[src/rtl/spoofer_checker_avst_pkg.sv]
`default_nettype none
// ============================================================================
//  Module      : spoofer_pkg
//  Description : Shared types and helpers for the spoofer AVST checker.
//  Revision    : 1.0 - initial release
// ============================================================================
package spoofer_pkg;

    localparam int c_avst_chk_state_n = 3;
    localparam int c_avst_chk_state_w = $clog2(c_avst_chk_state_n);

    typedef enum logic [c_avst_chk_state_w-1:0] {
        IDLE   = c_avst_chk_state_w'(0),
        SYNC   = c_avst_chk_state_w'(1),
        LOCKED = c_avst_chk_state_w'(2)
    } avst_chk_state_t;

    // Widest counter the saturating helper supports; callers cast in and out.
    localparam int c_sat_max_w = 64;

    function automatic logic [c_sat_max_w-1:0] sat_inc(
        input logic [c_sat_max_w-1:0] value,
        input logic [c_sat_max_w-1:0] max
    );
        return (value >= max) ? value : value + c_sat_max_w'(1);
    endfunction

endpackage
`default_nettype wire

[src/rtl/spoofer_checker_avst_if.sv]
`default_nettype none
// ============================================================================
//  Module      : spoofer_checker_avst_if
//  Description : Avalon-ST beat bundle (ready latency 0) between source and sink.
//  Revision    : 1.0 - initial release
// ============================================================================
interface spoofer_checker_avst_if #(
    parameter int DATA_WIDTH = 32
);
    logic                  valid;
    logic [DATA_WIDTH-1:0] data;
    logic                  ready;

    modport master (output valid, output data, input ready);
    modport slave  (input valid, input data, output ready);
endinterface
`default_nettype wire

[src/rtl/spoofer_checker_avst_ready_throttle.sv]
`default_nettype none
// ============================================================================
//  Module      : avst_ready_throttle
//  Description : Periodic ready pattern: high for READY_ON of every READY_PERIOD cycles.
//  Revision    : 1.0 - initial release
// ============================================================================
module avst_ready_throttle #(
    parameter int unsigned READY_PERIOD = 4,
    parameter int unsigned READY_ON     = 3
) (
    input  wire logic clk,
    input  wire logic rst,
    input  wire logic run,
    output logic      ready
);

    localparam int unsigned c_phase_w = (READY_PERIOD > 1) ? $clog2(READY_PERIOD) : 1;
    localparam logic [c_phase_w-1:0] c_phase_last = c_phase_w'(READY_PERIOD - 1);

    logic [c_phase_w-1:0] r_phase;

    // Phase restarts from 0 whenever the checker is idle, so every run
    // begins with the ready-high part of the pattern.
    always_ff @(posedge clk) begin
        if (rst || !run) begin
            r_phase <= '0;
        end else if (r_phase == c_phase_last) begin
            r_phase <= '0;
        end else begin
            r_phase <= r_phase + c_phase_w'(1);
        end
    end

    assign ready = run && (32'(r_phase) < READY_ON);

endmodule
`default_nettype wire

[src/rtl/spoofer_checker_avst.sv]
`default_nettype none
// ============================================================================
//  Module      : spoofer_checker_avst
//  Description : AVST sink checking an incrementing word stream, with error capture.
//  Revision    : 1.0 - initial release
// ============================================================================
module spoofer_checker_avst
    import spoofer_pkg::*;
#(
    parameter int DATA_WIDTH   = 32,
    parameter int CNT_WIDTH    = 16,
    parameter int READY_PERIOD = 4,
    parameter int READY_ON     = 3
) (
    input  wire logic                  clk,
    input  wire logic                  rst,
    spoofer_checker_avst_if.slave      st,
    input  wire logic                  enable,
    input  wire logic                  clear,
    output logic                       locked,
    output logic [CNT_WIDTH-1:0]       word_count,
    output logic [CNT_WIDTH-1:0]       err_count,
    output logic                       first_err_valid,
    output logic [DATA_WIDTH-1:0]      first_err_expected,
    output logic [DATA_WIDTH-1:0]      first_err_actual
);

    localparam logic [c_sat_max_w-1:0] c_cnt_max = c_sat_max_w'({CNT_WIDTH{1'b1}});

    avst_chk_state_t       r_state;
    avst_chk_state_t       w_state_next;
    logic                  w_run;
    logic                  w_ready;
    logic                  w_beat;
    logic                  w_mismatch;
    logic [DATA_WIDTH-1:0] r_expected;
    logic                  r_locked;
    logic [CNT_WIDTH-1:0]  r_word_count;
    logic [CNT_WIDTH-1:0]  r_err_count;
    logic                  r_first_err_valid;
    logic [DATA_WIDTH-1:0] r_first_err_expected;
    logic [DATA_WIDTH-1:0] r_first_err_actual;
    logic [CNT_WIDTH-1:0]  w_word_inc;
    logic [CNT_WIDTH-1:0]  w_err_inc;

    assign w_run = (r_state != IDLE);

    avst_ready_throttle #(
        .READY_PERIOD (READY_PERIOD),
        .READY_ON     (READY_ON)
    ) u_throttle (
        .clk   (clk),
        .rst   (rst),
        .run   (w_run),
        .ready (w_ready)
    );

    assign st.ready   = w_ready;
    assign w_beat     = st.valid && w_ready;
    assign w_mismatch = (r_state == LOCKED) && (st.data != r_expected);
    assign w_word_inc = CNT_WIDTH'(sat_inc(c_sat_max_w'(r_word_count), c_cnt_max));
    assign w_err_inc  = CNT_WIDTH'(sat_inc(c_sat_max_w'(r_err_count), c_cnt_max));

    always_ff @(posedge clk) begin
        if (rst) begin
            r_state <= IDLE;
        end else begin
            r_state <= w_state_next;
        end
    end

    always_comb begin
        w_state_next = r_state;
        case (r_state)
            IDLE:    if (enable) w_state_next = SYNC;
            SYNC:    if (w_beat) w_state_next = LOCKED;
            LOCKED:  w_state_next = LOCKED;
            default: w_state_next = IDLE;
        endcase
        if (!enable) begin
            w_state_next = IDLE;
        end
    end

    // A beat on the edge that drops enable is still counted and checked.
    always_ff @(posedge clk) begin
        if (rst) begin
            r_expected           <= '0;
            r_locked             <= 1'b0;
            r_word_count         <= '0;
            r_err_count          <= '0;
            r_first_err_valid    <= 1'b0;
            r_first_err_expected <= '0;
            r_first_err_actual   <= '0;
        end else begin
            if (w_beat) begin
                r_expected <= st.data + DATA_WIDTH'(1);
            end

            if (!enable) begin
                r_locked <= 1'b0;
            end else if ((r_state == SYNC) && w_beat) begin
                r_locked <= 1'b1;
            end

            // Clear beats a simultaneous beat for the counters only.
            if (clear) begin
                r_word_count         <= '0;
                r_err_count          <= '0;
                r_first_err_valid    <= 1'b0;
                r_first_err_expected <= '0;
                r_first_err_actual   <= '0;
            end else if (w_beat) begin
                r_word_count <= w_word_inc;
                if (w_mismatch) begin
                    r_err_count <= w_err_inc;
                    if (!r_first_err_valid) begin
                        r_first_err_valid    <= 1'b1;
                        r_first_err_expected <= r_expected;
                        r_first_err_actual   <= st.data;
                    end
                end
            end
        end
    end

    assign locked             = r_locked;
    assign word_count         = r_word_count;
    assign err_count          = r_err_count;
    assign first_err_valid    = r_first_err_valid;
    assign first_err_expected = r_first_err_expected;
    assign first_err_actual   = r_first_err_actual;

endmodule
`default_nettype wire

[src/flat_wrapper.sv]
// flat-port wrapper written by rule: the top's interface ports become plain ports
module spoofer_checker_avst_flat import spoofer_pkg::*;
#(
    parameter int DATA_WIDTH   = 32,
    parameter int CNT_WIDTH    = 16,
    parameter int READY_PERIOD = 4,
    parameter int READY_ON     = 3
)
  (clk, rst, enable, clear, locked, word_count, err_count, first_err_valid, first_err_expected, first_err_actual, st_valid, st_data, st_ready);
  spoofer_checker_avst_if #(.DATA_WIDTH(DATA_WIDTH)) st_i ();
  input  wire logic clk;
  input  wire logic rst;
  input  wire logic enable;
  input  wire logic clear;
  output logic locked;
  output logic [CNT_WIDTH-1:0] word_count;
  output logic [CNT_WIDTH-1:0] err_count;
  output logic first_err_valid;
  output logic [DATA_WIDTH-1:0] first_err_expected;
  output logic [DATA_WIDTH-1:0] first_err_actual;
  input wire logic [$bits(st_i.valid)-1:0] st_valid;
  input wire logic [$bits(st_i.data)-1:0] st_data;
  output wire logic [$bits(st_i.ready)-1:0] st_ready;
  assign st_i.valid = st_valid;
  assign st_i.data = st_data;
  assign st_ready = st_i.ready;
  spoofer_checker_avst #(.DATA_WIDTH(DATA_WIDTH), .CNT_WIDTH(CNT_WIDTH), .READY_PERIOD(READY_PERIOD), .READY_ON(READY_ON)) u_core (.clk(clk), .rst(rst), .st(st_i), .enable(enable), .clear(clear), .locked(locked), .word_count(word_count), .err_count(err_count), .first_err_valid(first_err_valid), .first_err_expected(first_err_expected), .first_err_actual(first_err_actual));
endmodule
[config.mk]
export PLATFORM = ihp-sg13g2
export DESIGN_NAME = spoofer_checker_avst_flat
export DESIGN_NICKNAME = d
export VERILOG_FILES = /design/src/rtl/spoofer_checker_avst_pkg.sv /design/src/rtl/spoofer_checker_avst_if.sv /design/src/rtl/spoofer_checker_avst_ready_throttle.sv /design/src/rtl/spoofer_checker_avst.sv /design/src/flat_wrapper.sv
export SDC_FILE = /design/constraint.sdc
export NUM_CORES = 1
export LEC_CHECK = 0
export ABC_AREA = 1
export BUFFER_PORTS_ARGS = -buffer_cell sg13g2_buf_2
export CAP_MARGIN = 20
export CORE_MARGIN = 18
export CORE_UTILIZATION = 43
export DETAILED_ROUTE_END_ITERATION = 10
export PLACE_DENSITY = 0.66
export SYNTH_ARGS = -nofsm -noshare
export SYNTH_HDL_FRONTEND = slang
export SYNTH_SLANG_ARGS = --single-unit
[constraint.sdc]
create_clock -name clk -period 3.4 [get_ports clk]
set_input_delay 0.51 -clock clk [delete_from_list [all_inputs] [get_ports clk]]
set_output_delay 0.51 -clock clk [all_outputs]
set_load 0.02 [all_outputs]
# == Word level (Yosys, flattened, before mapping) ==
# Cells that the tools add are included.
# word_totals
register_bits,134
# classes
add_sub_neg,4
n_lt_le_gt_ge,3
eq_ne,5
n_mux,2
bitwise,4
reduce_logical,15
# op_table
cell,count
$add 16x1->16 const B,2
$add 32x1->32 const B,1
$ge 16x16->1 const B,2
$ne 32x32->1,1
$pmux 2 s3,1
$reduce_and 3->1,2
$reduce_or 2->1,3
$eq 2x2->1 const B,2
$logic_and 1x1->1,4
$not 1->1,4
$reduce_and 2->1,2
$add 2x1->2 const B,1
$eq 2x1->1 const B,1
$logic_not 2->1,1
$lt 2x2->1 const B,1
$mux 2,1
$ne 2x1->1 const B,1
$reduce_bool 2->1,1
$logic_not 1->1,1
$logic_or 1x1->1,1

# == Logic depth before layout (Yosys ltp) ==
# Gate-level depths: netlist of the first run.
# logic_depth
ltp_word,5
ltp_mapped,22

# == Modules after synthesis ==
# From an unflattened synthesis of the first run, not the netlist that was laid out.
# hier_totals
cells_unflattened,746
hier_area_um2,11815.4
# by_module_without_submodules
mod,n_inst,cells_each,area_each_um2,seq_area_each_um2
spoofer_checker_avst,1,735,11641.2,6466.5
avst_ready_throttle,1,11,174.2,98.0

# == Least setup slack after synthesis of the first run ==
# Ideal clock, no wire load.
# synth_path
path_kind,input to register
from,in st_data[1]
to,reg u_core.r_expected[30]
setup_time_ps,122
arrival_time_ps,2742
t_required_ps,3278
slack_ps,535
path_stages,16
path_buffers,0
cell_sequence,nand2_2 nor3_2 nand4_1 nor3_2 nand4_1 nor3_2 nand4_1 nor3_2 nand3_1 nor3_2 nand3_1 nor3_2 nand3_1 nand2_2 nand2_2 a21oi_2
# synth_via
elab_chain_cells,1
# synth_lines
element,line_no,rtl
start: declaration,flat_wrapper.sv:22,input wire logic [$bits(st_i.data)-1:0] st_data;
$add 32x1->32,spoofer_checker_avst.sv:97,r_expected <= st.data + DATA_WIDTH'(1);
end signal: assignment,spoofer_checker_avst.sv:97,
end: declaration,spoofer_checker_avst.sv:36,logic [DATA_WIDTH-1:0] r_expected;
# Every way passes these cells.
# A chain may end at the register's enable or synchronous reset.

# == Worst setup path after layout of the first run ==
# layout_path
from,in st_data[0]
to,reg u_core.r_expected[30]
# Same word-level chain as after synthesis.

==> impl_metrics.prom, run 1 <==
# TYPE chip_impl_metric gauge
chip_impl_info{name="outcome",value="finished, violations left"} 1
chip_impl_info{name="failing_checks",value="max-fanout violations"} 1
chip_impl_info{name="synthTopCellsByArea",value="sg13g2_dfrbpq_1 56%, sg13g2_a21oi_1 8.2%, sg13g2_o21ai_1 7.9%"} 1
chip_impl_metric{name="post-cts-setup-buffer-count",unit=""} 0
chip_impl_metric{name="routed_wl",unit="microns"} 23190
chip_impl_metric{name="fmax",unit="MHz"} 369.2
chip_impl_metric{name="num_io_pins",unit=""} 136
chip_impl_metric{name="finalPower",unit="W"} 0.004296
chip_impl_metric{name="cts-resized-gates",unit=""} 0
chip_impl_metric{name="initial_core_util",unit="%"} 43.82
chip_impl_metric{name="io_buffers",unit=""} 135
chip_impl_metric{name="worstHoldPathCells",unit=""} 1
chip_impl_metric{name="swShare",unit="%"} 15.94
chip_impl_info{name="rsz0062_at_grt",value="false"} 1
chip_impl_metric{name="clock_tree.buffer_depth",unit=""} 3
chip_impl_metric{name="power.density",unit="nW/um^2"} 275.4
chip_impl_metric{name="layout_fillers",unit=""} 1509
chip_impl_metric{name="clockPowerShare",unit="%"} 46.0
chip_impl_metric{name="timing.setup.tns",unit="ns"} 0
chip_impl_metric{name="post_synth_instance_area",unit="sq um"} 11760
chip_impl_info{name="worst_hold_path_type",value="reg2reg"} 1
chip_impl_metric{name="power.ir.vdd_worst",unit="mV"} 4.707
chip_impl_metric{name="final.hold.worst_slack",unit="ns"} 0.2690
chip_impl_metric{name="cts.sink_count",unit=""} 134
chip_impl_metric{name="avgRoutedWirePerCell",unit="microns"} 21.76
chip_impl_info{name="synth_top_area_cell",value="sg13g2_dfrbpq_1"} 1
chip_impl_metric{name="internal_power_of_the_cells",unit="W"} 0.003611
chip_impl_metric{name="final_max_slew_viol_count",unit=""} 0
chip_impl_metric{name="drc_errors",unit=""} 0
chip_impl_info{name="crit_path_cell_trace",value="buf_2 -> nand2_2 -> nor3_2 -> nand4_1 -> nor3_2 -> nand4_1 -> nor3_2 -> nand4_1 -> nor3_2 -> nand3_1 -> nor3_2 -> nand3_1 -> nor3_2 -> nand3_1 -> nand2_2 -> nand2_2 -> a21oi_2"} 1
chip_impl_metric{name="layout_min_cycle_time",unit="ns"} 2.709
chip_impl_metric{name="via_count",unit=""} 5410
chip_impl_metric{name="layout_worst_path_cycle_share",unit="%"} 79.67
chip_impl_metric{name="yosys_warn_count",unit=""} 1
chip_impl_metric{name="pins_over_their_fanout_limit",unit=""} 1
chip_impl_metric{name="initialDrtViolationCount",unit=""} 227
chip_impl_metric{name="grt_pass1_vias",unit=""} 5672
chip_impl_metric{name="tap-cell-count",unit=""} 0
chip_impl_metric{name="post_synth_xor_area_fraction",unit="%"} 6.788
chip_impl_metric{name="layout-drive-gt1-share",unit="%"} 18.57
chip_impl_metric{name="remaining_antenna_violation_count",unit=""} 0
chip_impl_metric{name="dpl.hpwl",unit="microns"} 18210
chip_impl_metric{name="cts_inserted_buffers",unit=""} 49
chip_impl_metric{name="synth-simple-area-share",unit="%"} 13.81
chip_impl_metric{name="globalRoute.totalOverflow",unit=""} 0
chip_impl_metric{name="core",unit="sq um"} 26840
chip_impl_info{name="cts.root.buffer_cell",value="sg13g2_buf_8"} 1
chip_impl_metric{name="dp_cells",unit=""} 1011
chip_impl_metric{name="tightestPinTransition",unit="ns"} 0.2960
chip_impl_metric{name="path_depth",unit=""} 17
chip_impl_metric{name="antenna_found_initial",unit=""} 0
chip_impl_metric{name="firstDrtPassIters",unit=""} 4
chip_impl_metric{name="gr-usage-all-layers",unit="%"} 7.727
chip_impl_metric{name="max_slew_margin",unit="%"} 88.20
chip_impl_info{name="cell_seen_most_often_among_critical_path_stages",value="sg13g2_nor3_2"} 1
chip_impl_info{name="cpLargestDelayFamily",value="simple AND/OR/NAND/NOR gates"} 1
chip_impl_metric{name="final_core_utilization",unit="%"} 58.13
chip_impl_metric{name="p_sw",unit="W"} 0.0006849
chip_impl_metric{name="synth.mux.area_fraction",unit="%"} 0
chip_impl_metric{name="final.setup_skew",unit="ns"} 0.009531
chip_impl_metric{name="cts.htree.levels",unit=""} 5
chip_impl_metric{name="wl_metal4",unit="microns"} 359
chip_impl_metric{name="synth-compound-area-share",unit="%"} 16.34
chip_impl_info{name="critical_path.endpoint",value="u_core.r_expected[30]"} 1
chip_impl_info{name="startpoint_type",value="input port"} 1
chip_impl_metric{name="synthesis.area_per_instance",unit="sq um"} 16.16
chip_impl_info{name="timing_worst_setup_path_type",value="in2reg"} 1
chip_impl_metric{name="worst_ep_required_time",unit="ns"} 3.65
chip_impl_metric{name="wl_metal2",unit="microns"} 12280
chip_impl_metric{name="worstPathBufferInverterCount",unit=""} 1
chip_impl_metric{name="instances_no_fill",unit=""} 1066
chip_impl_metric{name="timing.final.hold_violations",unit=""} 0
chip_impl_metric{name="die_height",unit="microns"} 201.4
chip_impl_metric{name="ff2ff_setup_slack",unit="ns"} 1.22
chip_impl_metric{name="fp-row-count",unit=""} 43
chip_impl_metric{name="finish.net_count",unit=""} 1099
chip_impl_metric{name="portion_of_total_power_attributed_to_sequential_cells",unit="%"} 50.7
chip_impl_metric{name="hold_fix_buffers_cts",unit=""} 0
chip_impl_info{name="cpMaxStageDelayCell",value="sg13g2_nand4_1"} 1
chip_impl_metric{name="floorplan_die_area",unit="sq um"} 40550
chip_impl_info{name="synth_comb_area_leader",value="compound AO/OA/AOI/OAI gates"} 1
chip_impl_info{name="tritoncts_clock_tree",value="built"} 1
chip_impl_metric{name="ff2ff_path_depth",unit=""} 13
chip_impl_metric{name="timing.critical_path.slowest_cell_delay",unit="ns"} 0.26
chip_impl_metric{name="seq_area_frac_synth",unit="%"} 55.82
chip_impl_metric{name="fp.dieW",unit="microns"} 201.4
chip_impl_info{name="timing.critical_path.from",value="st_data[0]"} 1
chip_impl_info{name="worst_setup_path_end_kind",value="register"} 1
chip_impl_metric{name="synth_largest_type_area_fraction",unit="%"} 55.82
chip_impl_metric{name="cp_data_arrival_time",unit="ns"} 2.95
chip_impl_metric{name="dr_wl_metal3",unit="microns"} 10550
chip_impl_metric{name="ys_types",unit=""} 24
chip_impl_info{name="worst_r2r_startpoint",value="u_core.r_expected[28]"} 1
chip_impl_metric{name="drv.max_cap_violation_count",unit=""} 0
chip_impl_metric{name="n_antenna_cell",unit=""} 0
chip_impl_metric{name="path_clk_slew",unit="ns"} 0.03
chip_impl_metric{name="clock_insertion_delay_at_the_later_pin_of_the_skew_report",unit="ns"} 0.37
chip_impl_info{name="rr_endpoint",value="u_core.first_err_actual[27]"} 1
chip_impl_metric{name="first_pass_grt_wire_length",unit="microns"} 35550
chip_impl_metric{name="final-setup-viol-count",unit=""} 0
chip_impl_metric{name="leakage",unit="nW"} 782.5
chip_impl_metric{name="synthesis.instances",unit=""} 728
chip_impl_metric{name="critPathMaxFanout",unit=""} 5
chip_impl_metric{name="gp_weighted_congestion",unit=""} 0.5136
chip_impl_metric{name="comb_power_share",unit="%"} 3.3
chip_impl_metric{name="maximum_number_of_pins_on_one_net_before_global_route_repair",unit=""} 17
chip_impl_metric{name="viasPerCell",unit=""} 5.075
chip_impl_metric{name="yosys_register_bits",unit=""} 134
chip_impl_metric{name="p_r_area_growth_vs_syn",unit="%"} 32.64
routing by layer:
layer	GRT usage (%)	up-vias	part of all wire [%]
Metal5	0	-	0
Metal4	0	0	1.5
Metal3	12.75	42	46
Metal2	18.77	2326	53
Metal1	-	3042	-
how the worst min path moves through the flow:
| stage | from | end |
|---|---|---|
| 2_1_floorplan | u_core.u_throttle.r_phase[0] | u_core.u_throttle.r_phase[0] |
| 3_3_place_gp | u_core.r_state[1] | u_core.r_state[0] |
| 3_5_place_dp | u_core.r_state[1] | u_core.r_state[0] |
| 4_1_cts | u_core.r_state[1] | u_core.r_state[0] |
| 5_1_grt | u_core.r_state[1] | u_core.r_state[0] |
| 6_report | u_core.r_state[1] | u_core.r_state[0] |
cell families after synthesis:
group                     after synthesis
other                                   1
xor gates and xnor gates               55
buffers and inverters                 143
and+or+nand+nor                       184
DFF                                   134
AOI/OAI and AO/OA                     211
state kept, by name (all words and copies together), names as in the netlist:
| signal | flops |
|---|---|
| u_core.err_count | 16 |
| u_core.first_err_actual | 32 |
| u_core.first_err_expected | 32 |
| u_core.first_err_valid | 1 |
| u_core.locked | 1 |
| u_core.r_expected | 32 |
| u_core.r_state | 2 |
| u_core.u_throttle.r_phase | 2 |
| u_core.word_count | 16 |
cell type report:
cell class              instances  area (sq um)  share of cell area, %
flip-flops and latches        134          6565                  42.08
clock inverters                 6         32.66                 0.2094
inverters                     107         584.2                  3.745
multi-input cells             450          4344                  27.84
repair buffers                186          1598                  10.25
tie cells                     134         972.5                  6.234
clock buffers                  49          1504                  9.642
worst register-to-register path, stage by stage (launching register included):
cell and delay (ns):
sg13g2_dfrbpq_1 0.20, sg13g2_xor2_1 0.12, sg13g2_nor4_1 0.22, sg13g2_nand4_1 0.15
sg13g2_nor4_1 0.13, sg13g2_nand4_1 0.17, sg13g2_nand2_1 0.12, sg13g2_inv_1 0.09
sg13g2_nand2_1 0.16, sg13g2_buf_1 0.21, sg13g2_buf_2 0.16, sg13g2_buf_1 0.17
sg13g2_o21ai_1 0.09, sg13g2_a21oi_1 0.07
cells in the mapped netlist:
cell             count
sg13g2_a21oi_1     106
sg13g2_a21oi_2       1
sg13g2_a22oi_1       1
sg13g2_and2_1        4
sg13g2_and3_1        3
sg13g2_buf_1        36
sg13g2_dfrbpq_1    134
sg13g2_inv_1       106
sg13g2_inv_2         1
sg13g2_nand2_1      25
sg13g2_nand2_2       3
sg13g2_nand2b_1     10
sg13g2_nand3_1      15
sg13g2_nand4_1      10
sg13g2_nor2_1       55
sg13g2_nor2b_1      14
sg13g2_nor3_1       33
sg13g2_nor3_2        6
sg13g2_nor4_1        5
sg13g2_nor4_2        1
sg13g2_o21ai_1     103
sg13g2_tiehi         1
sg13g2_xnor2_1      31
sg13g2_xor2_1       24
placed cells by master, fill, tap and decap left out:
| cell type | instances |
|---|---|
| sg13g2_buf_2 | 137 |
| sg13g2_dfrbpq_1 | 134 |
| sg13g2_tiehi | 134 |
| sg13g2_inv_1 | 112 |
| sg13g2_a21oi_1 | 106 |
| sg13g2_o21ai_1 | 103 |
| sg13g2_nor2_1 | 55 |
| sg13g2_buf_1 | 49 |
| sg13g2_nor3_1 | 33 |
| sg13g2_buf_8 | 33 |
| sg13g2_xnor2_1 | 31 |
| sg13g2_nand2_1 | 25 |
| sg13g2_xor2_1 | 24 |
| sg13g2_buf_16 | 16 |
| sg13g2_nand3_1 | 15 |
| sg13g2_nor2b_1 | 14 |
| sg13g2_nand4_1 | 10 |
| sg13g2_nand2b_1 | 10 |
| sg13g2_nor3_2 | 6 |
| sg13g2_nor4_1 | 5 |
| sg13g2_and2_1 | 4 |
| sg13g2_nand2_2 | 3 |
| sg13g2_and3_1 | 3 |
| sg13g2_a22oi_1 | 1 |
| sg13g2_inv_2 | 1 |
| sg13g2_nor4_2 | 1 |
| sg13g2_a21oi_2 | 1 |
through the flow:
step / setup slack, ns / cell area [sq um]
2_1_floorplan: 0.5352 / 12730
3_3_place_gp: 0.4116 / 14060
3_5_place_dp: 0.3237 / 14060
4_1_cts: 0.6906 / 15600
5_1_grt: 0.3800 / 15600
6_report: 0.6913 / 15600
power groups by stage:
stage	Clock, W	Combinational, W	Sequential, W
floorplan	0	0.0000886	0.00219
global placement	0	0.000141	0.00220
detailed placement	0	0.000141	0.00220
CTS	0.00200	0.000142	0.00218
global route	0.00208	0.000163	0.00218
finish	0.00197	0.000143	0.00218
Note: power is estimated with default switching activity, not from simulation.
==> run 2: changes to the inputs <==
- PLACE_DENSITY: 0.66 -> 0.68
- clock period: 3.4 -> 2.3 ns (I/O delays scaled with it)
==> run 2 against run 1 <==
Net effect:
- the flow still finishes with violations (max-fanout violations)
- sequential power rose by 48%
- worst setup slack got worse by 0.36 ns
- global-route usage increased by 0.16 points
- non-clock buffer count increased by 29
- utilization grew 1.2 points
- cell count grew 2.7%
- register-to-register slack lost 0.89 ns
- wire length rose by 1.4%
- clock power is 47% higher
==> impl_metrics.prom, run 2 (synthesized netlist as in run 1, its figures left out) <==
# TYPE chip_impl_metric gauge
chip_impl_metric{name="grt_pass1_vias",unit=""} 5837
chip_impl_info{name="worst_setup_path_end_kind",value="register"} 1
chip_impl_metric{name="timing.final.hold_violations",unit=""} 0
chip_impl_metric{name="instances_no_fill",unit=""} 1095
chip_impl_metric{name="routed_wl",unit="microns"} 23530
chip_impl_metric{name="fp-row-count",unit=""} 43
chip_impl_metric{name="worst_ep_required_time",unit="ns"} 2.53
chip_impl_metric{name="layout_fillers",unit=""} 1472
chip_impl_info{name="cell_seen_most_often_among_critical_path_stages",value="sg13g2_nor2_1"} 1
chip_impl_metric{name="cts.htree.levels",unit=""} 5
chip_impl_metric{name="final.setup_skew",unit="ns"} 0.007875
chip_impl_info{name="startpoint_type",value="register"} 1
chip_impl_metric{name="finish.net_count",unit=""} 1128
chip_impl_metric{name="gp_weighted_congestion",unit=""} 0.5204
chip_impl_metric{name="cp_data_arrival_time",unit="ns"} 2.20
chip_impl_metric{name="remaining_antenna_violation_count",unit=""} 0
chip_impl_metric{name="power.density",unit="nW/um^2"} 398.0
chip_impl_metric{name="dr_wl_metal3",unit="microns"} 10340
chip_impl_metric{name="finish.instance_area",unit="sq um"} 15930
chip_impl_metric{name="multi_input_comb_area",unit="sq um"} 4344
chip_impl_info{name="maxUsedRoutingLayer",value="Metal4"} 1
chip_impl_metric{name="layout_min_cycle_time",unit="ns"} 1.967
chip_impl_info{name="cpLargestDelayFamily",value="simple AND/OR/NAND/NOR gates"} 1
chip_impl_metric{name="dpl_cell_area",unit="sq um"} 14400
chip_impl_metric{name="floorplan_die_area",unit="sq um"} 40550
chip_impl_metric{name="wl_metal2",unit="microns"} 12940
chip_impl_info{name="outcome",value="finished, violations left"} 1
chip_impl_metric{name="wl_metal4",unit="microns"} 243
chip_impl_metric{name="post-cts-setup-buffer-count",unit=""} 0
chip_impl_metric{name="viasPerCell",unit=""} 5.064
chip_impl_info{name="crit_path_cell_trace",value="nand3_1 -> nor2_1 -> nand3_1 -> nor2b_1 -> inv_1 -> nor2_1 -> nand4_1 -> nor2b_1 -> nand2_1 -> nor2b_1 -> nand2_1 -> inv_1 -> a21oi_1 -> nand2b_1 -> nor2_1 -> nand2_1 -> inv_1 -> nand3_1 -> nor2_1 -> and3_1 -> nor3_1"} 1
chip_impl_metric{name="pins_over_their_fanout_limit",unit=""} 1
chip_impl_metric{name="leakage",unit="nW"} 771.4
chip_impl_metric{name="fmax",unit="MHz"} 508.5
chip_impl_metric{name="final-setup-viol-count",unit=""} 0
chip_impl_metric{name="antenna_found_initial",unit=""} 0
chip_impl_info{name="timing.critical_path.from",value="u_core.err_count[1]"} 1
chip_impl_metric{name="core",unit="sq um"} 26840
chip_impl_metric{name="tap-cell-count",unit=""} 0
chip_impl_info{name="timing_worst_setup_path_type",value="reg2reg"} 1
chip_impl_metric{name="hold_fix_buffers_cts",unit=""} 0
chip_impl_metric{name="cts-resized-gates",unit=""} 0
chip_impl_info{name="rsz0062_at_grt",value="false"} 1
chip_impl_metric{name="n_antenna_cell",unit=""} 0
chip_impl_metric{name="dpl.hpwl",unit="microns"} 18760
chip_impl_info{name="mostFrequentLayoutCells",value="139 x sg13g2_buf_2, 134 x sg13g2_dfrbpq_1, 134 x sg13g2_tiehi, 112 x sg13g2_inv_1, 106 x sg13g2_a21oi_1"} 1
chip_impl_metric{name="maximum_number_of_pins_on_one_net_before_global_route_repair",unit=""} 17
chip_impl_metric{name="clock_tree.buffer_depth",unit=""} 3
chip_impl_metric{name="p_r_area_growth_vs_syn",unit="%"} 35.47
chip_impl_metric{name="globalRoute.totalOverflow",unit=""} 0
chip_impl_metric{name="cts_inserted_buffers",unit=""} 49
chip_impl_metric{name="num_io_pins",unit=""} 136
chip_impl_info{name="failing_checks",value="max-fanout violations"} 1
chip_impl_metric{name="dp_cells",unit=""} 1040
chip_impl_metric{name="path_clk_slew",unit="ns"} 0.02
chip_impl_metric{name="tightestPinTransition",unit="ns"} 0.2993
chip_impl_info{name="tritoncts_clock_tree",value="built"} 1
chip_impl_metric{name="final_max_slew_viol_count",unit=""} 0
chip_impl_metric{name="layout_worst_path_cycle_share",unit="%"} 85.50
chip_impl_metric{name="via_count",unit=""} 5545
chip_impl_metric{name="seqCellArea",unit="sq um"} 6565
chip_impl_metric{name="gr-usage-all-layers",unit="%"} 7.888
chip_impl_metric{name="io_buffers",unit=""} 135
chip_impl_metric{name="fp.dieW",unit="microns"} 201.4
chip_impl_info{name="cts.root.buffer_cell",value="sg13g2_buf_8"} 1
chip_impl_metric{name="initial_core_util",unit="%"} 43.82
chip_impl_info{name="cpMaxStageDelayCell",value="sg13g2_dfrbpq_1"} 1
chip_impl_metric{name="power.ir.vdd_worst",unit="mV"} 4.160
chip_impl_metric{name="clock_insertion_delay_at_the_later_pin_of_the_skew_report",unit="ns"} 0.37
chip_impl_metric{name="firstDrtPassIters",unit=""} 4
chip_impl_metric{name="drc_errors",unit=""} 0
chip_impl_metric{name="max_slew_margin",unit="%"} 88.06
chip_impl_info{name="worst_hold_path_type",value="in2reg"} 1
chip_impl_metric{name="cts.sink_count",unit=""} 134
chip_impl_metric{name="layout-drive-gt1-share",unit="%"} 18.90
chip_impl_metric{name="initialDrtViolationCount",unit=""} 229
chip_impl_info{name="worst_r2r_startpoint",value="u_core.err_count[1]"} 1
chip_impl_metric{name="avgRoutedWirePerCell",unit="microns"} 21.49
chip_impl_metric{name="timing.critical_path.slowest_cell_delay",unit="ns"} 0.21
chip_impl_metric{name="die_height",unit="microns"} 201.4
chip_impl_info{name="most_common_cell_after_layout_fill_and_taps_aside",value="sg13g2_buf_2"} 1
chip_impl_metric{name="worstPathBufferInverterCount",unit=""} 3
chip_impl_metric{name="first_pass_grt_wire_length",unit="microns"} 36840
chip_impl_metric{name="critPathMaxFanout",unit=""} 4
chip_impl_metric{name="drv.max_cap_violation_count",unit=""} 0
chip_impl_info{name="min_from",value="enable"} 1
-- run 2: where the power goes --
part	switching [W]	internal, W
logic	0.000142	0.0000757
clock network	0.000837	0.00207
registers	0.0000204	0.00320
total	0.00100	0.00534
-- run 2: cell type report --
cell class,instances,share of cell area (%)
clock inverter,6,0.2050
tie,134,6.104
sequential,134,41.20
timing repair buffer,215,12.12
multi-input combinational,450,27.26
clock buffer,49,9.441
inverter,107,3.667
-- run 2: worst min-delay path, delay by kind of cell --
kind                   cells  cell delay, ns
AOI/OAI and AO/OA          1            0.04
and+or+nand+nor            1            0.06
buffers and inverters      1            0.06
-- run 2: worst paths after layout --
path | depth (start not counted) | end | slack, ns
min reg2reg | 1 | u_core.u_throttle.r_phase[0] | 0.27
max | 21 | u_core.err_count[9] | 0.33
min | 3 | u_core.r_state[1] | 0.17
max reg2reg | 21 | u_core.err_count[9] | 0.33
-- run 2: per-layer routing --
metal / up-vias / global-route usage, %
Metal4: 0 / 0.02206
Metal2: 2388 / 19.62
Metal1: 3098 / -
Metal5: - / 0
Metal3: 59 / 12.64
-- run 2: metrics by stage --
stage	TNS [ns]	total power, W	setup slack, ns	hold slack, ns	utilization [%]
after floorplan	-2.214	0.003370	-0.3997	0.2452	-
after global placement	0	0.003456	0.003012	0.2545	53.64
after detailed placement	-0.1320	0.003458	-0.04961	0.2618	53.64
after CTS	0	0.006376	0.3132	0.1476	59.36
after global routing	0	0.006528	0.01046	0.1523	59.36
final	0	0.006342	0.3335	0.1731	59.36
==> run 3: changes to the inputs <==
- CELL_PAD_IN_SITES_DETAIL_PLACEMENT: not set -> 0
- CELL_PAD_IN_SITES_GLOBAL_PLACEMENT: not set -> 1
- CORE_UTILIZATION: 43 -> 40
- PLACE_DENSITY: 0.68 -> not set
- PLACE_DENSITY_LB_ADDON: not set -> 0.1
==> run 3 against run 2 <==
Net effect:
- the flow still finishes with violations (max-fanout violations)
- final area fell by 0.11%
- register-to-register slack improved by 0.03 ns
- wire length rose by 2.3%
- cell count grew 0.46%
- via count shrank 0.56%
- largest cell class unchanged
==> impl_metrics.prom, run 3 (synthesized netlist as in run 1, its figures left out) <==
# TYPE chip_impl_metric gauge
chip_impl_info{name="outcome",value="finished, violations left"} 1
chip_impl_info{name="failing_checks",value="max-fanout violations"} 1
chip_impl_metric{name="cp_data_arrival_time",unit="ns"} 2.20
chip_impl_info{name="worst_r2r_startpoint",value="u_core.err_count[1]"} 1
chip_impl_metric{name="drv.max_cap_violation_count",unit=""} 0
chip_impl_info{name="most_common_cell_after_layout_fill_and_taps_aside",value="sg13g2_buf_2"} 1
chip_impl_metric{name="gr-usage-all-layers",unit="%"} 7.713
chip_impl_metric{name="initial_core_util",unit="%"} 40.46
chip_impl_metric{name="cts_inserted_buffers",unit=""} 49
chip_impl_metric{name="layout_fillers",unit=""} 1672
chip_impl_metric{name="final_max_slew_viol_count",unit=""} 0
chip_impl_metric{name="tightestPinTransition",unit="ns"} 0.4210
chip_impl_metric{name="cts.htree.levels",unit=""} 5
chip_impl_metric{name="layout_setup_ws",unit="ns"} 0.3416
chip_impl_metric{name="pins_over_their_fanout_limit",unit=""} 1
chip_impl_info{name="mostFrequentLayoutCells",value="144 x sg13g2_buf_2, 134 x sg13g2_dfrbpq_1, 134 x sg13g2_tiehi, 112 x sg13g2_inv_1, 105 x sg13g2_a21oi_1"} 1
chip_impl_metric{name="floorplan_die_area",unit="sq um"} 43040
chip_impl_metric{name="path_clk_slew",unit="ns"} 0.03
chip_impl_metric{name="via_count",unit=""} 5514
chip_impl_metric{name="finish.instance_area",unit="sq um"} 15910
chip_impl_metric{name="p_r_area_growth_vs_syn",unit="%"} 35.31
chip_impl_metric{name="metal2_usage",unit="%"} 18.04
chip_impl_metric{name="routed_wl",unit="microns"} 24080
chip_impl_metric{name="viasPerCell",unit=""} 5.013
chip_impl_metric{name="final_core_utilization",unit="%"} 54.75
chip_impl_info{name="timing.critical_path.from",value="st_data[1]"} 1
chip_impl_metric{name="first_pass_grt_wire_length",unit="microns"} 37970
chip_impl_metric{name="fp.dieW",unit="microns"} 207.5
chip_impl_info{name="rsz0062_at_grt",value="false"} 1
chip_impl_metric{name="clock_tree.buffer_depth",unit=""} 3
chip_impl_metric{name="num_io_pins",unit=""} 136
chip_impl_metric{name="remaining_antenna_violation_count",unit=""} 0
chip_impl_metric{name="cts.sink_count",unit=""} 134
chip_impl_metric{name="fp-row-count",unit=""} 45
chip_impl_metric{name="layout_min_cycle_time",unit="ns"} 1.958
chip_impl_metric{name="final.setup_skew",unit="ns"} 0.005307
chip_impl_metric{name="dpl.hpwl",unit="microns"} 19320
chip_impl_info{name="startpoint_type",value="input port"} 1
chip_impl_metric{name="antenna_found_initial",unit=""} 0
chip_impl_metric{name="grt_pass1_vias",unit=""} 6024
chip_impl_metric{name="dpl_cell_area",unit="sq um"} 14360
chip_impl_metric{name="firstDrtPassIters",unit=""} 4
chip_impl_metric{name="timing.final.hold_violations",unit=""} 0
chip_impl_metric{name="groute.layer.metal3.usage",unit="%"} 13.26
chip_impl_info{name="worst_hold_path_type",value="in2reg"} 1
chip_impl_metric{name="finalPower",unit="W"} 0.006349
chip_impl_metric{name="leakage",unit="nW"} 904.2
chip_impl_metric{name="io_buffers",unit=""} 135
chip_impl_metric{name="n_antenna_cell",unit=""} 0
chip_impl_metric{name="worst_ep_required_time",unit="ns"} 2.54
chip_impl_metric{name="die_height",unit="microns"} 207.5
chip_impl_metric{name="avgRoutedWirePerCell",unit="microns"} 21.89
chip_impl_metric{name="use_metal4",unit="%"} 0
chip_impl_metric{name="instances_no_fill",unit=""} 1100
chip_impl_metric{name="power.ir.vdd_worst",unit="mV"} 5.622
chip_impl_metric{name="layout_worst_path_cycle_share",unit="%"} 85.15
chip_impl_metric{name="drc_errors",unit=""} 0
chip_impl_info{name="tritoncts_clock_tree",value="built"} 1
chip_impl_metric{name="tap-cell-count",unit=""} 0
chip_impl_metric{name="finish.net_count",unit=""} 1133
chip_impl_info{name="worst_setup_path_end_kind",value="register"} 1
chip_impl_metric{name="max_slew_margin",unit="%"} 83.21
chip_impl_info{name="grt_most_used_layer",value="Metal2"} 1
chip_impl_metric{name="maximum_number_of_pins_on_one_net_before_global_route_repair",unit=""} 17
chip_impl_metric{name="hold_fix_buffers_cts",unit=""} 0
chip_impl_metric{name="layout-drive-gt1-share",unit="%"} 19.00
chip_impl_metric{name="fmax",unit="MHz"} 510.6
chip_impl_metric{name="gp_weighted_congestion",unit=""} 0.5458
chip_impl_info{name="timing_worst_setup_path_type",value="in2reg"} 1
chip_impl_info{name="min_from",value="enable"} 1
chip_impl_metric{name="power.density",unit="nW/um^2"} 398.9
chip_impl_metric{name="critPathMaxFanout",unit=""} 2
chip_impl_metric{name="initialDrtViolationCount",unit=""} 143
chip_impl_metric{name="dp_cells",unit=""} 1043
chip_impl_metric{name="final-setup-viol-count",unit=""} 0
chip_impl_info{name="cts.root.buffer_cell",value="sg13g2_buf_8"} 1
chip_impl_metric{name="clock_insertion_delay_at_the_later_pin_of_the_skew_report",unit="ns"} 0.37
chip_impl_metric{name="globalRoute.totalOverflow",unit=""} 0
chip_impl_metric{name="dp_slack",unit="ns"} -0.05693
chip_impl_metric{name="core",unit="sq um"} 29070
[run 3: cell count changes in the layout (fill, tap and decap cells not counted), sizes merged]
cell	delta
buf	+5
[run 3: routing by layer]
layer   vias up  wire [microns]
Metal1     3116               -
Metal3       20           11260
Metal4        0              90
Metal2     2378           12720
Metal5        -               0
[run 3: area by class of cell]
| class | count | area (sq um) | area share [%] |
|---|---|---|---|
| timing repair buffer | 220 | 1907 | 11.98 |
| tie | 134 | 972.5 | 6.111 |
| inverter | 107 | 584.2 | 3.671 |
| multi-input combinational | 450 | 4349 | 27.33 |
| sequential | 134 | 6565 | 41.25 |
| clock buffer | 49 | 1504 | 9.452 |
| clock inverter | 6 | 32.66 | 0.2052 |
[run 3: repair_timing]
action	4_1_cts	5_1_grt
setup endpoints to repair	0	2
gates resized for setup	0	1
hold endpoints to repair	0	0
setup buffers	0	2
[run 3: worst max-delay path, stage by stage]
cell            delay [ns]
sg13g2_buf_2          0.06
sg13g2_nand2_2        0.06
sg13g2_nor3_2         0.09
sg13g2_nand4_1        0.17
sg13g2_nor3_2         0.12
sg13g2_nand4_1        0.16
sg13g2_nor3_2         0.13
sg13g2_nand4_1        0.18
sg13g2_nor3_2         0.11
sg13g2_nand3_1        0.12
sg13g2_nor3_2         0.10
sg13g2_nand3_1        0.13
sg13g2_buf_1          0.11
sg13g2_nor4_2         0.13
sg13g2_xnor2_1        0.12
sg13g2_a21oi_1        0.08
[run 3: worst paths after layout]
check	endpoint	slack [ns]	cells past startpoint
max	u_core.r_expected[28]	0.34	16
min	u_core.locked	0.17	3
max reg2reg	u_core.err_count[10]	0.36	22
min reg2reg	u_core.u_throttle.r_phase[0]	0.27	1
[run 3: per-stage QoR]
step | hold slack, ns | setup TNS, ns
after global placement | 0.2593 | -0.009753
final | 0.1692 | 0
after floorplan | 0.2452 | -2.214
after detailed placement | 0.2633 | -0.2217
after global routing | 0.1432 | 0
after CTS | 0.1456 | 0
[run 3: power by group]
group	internal, W	switching [W]
Clock	0.00207	0.000842
Sequential	0.00320	0.0000203
Combinational	0.0000769	0.000143
Total	0.00534	0.00101
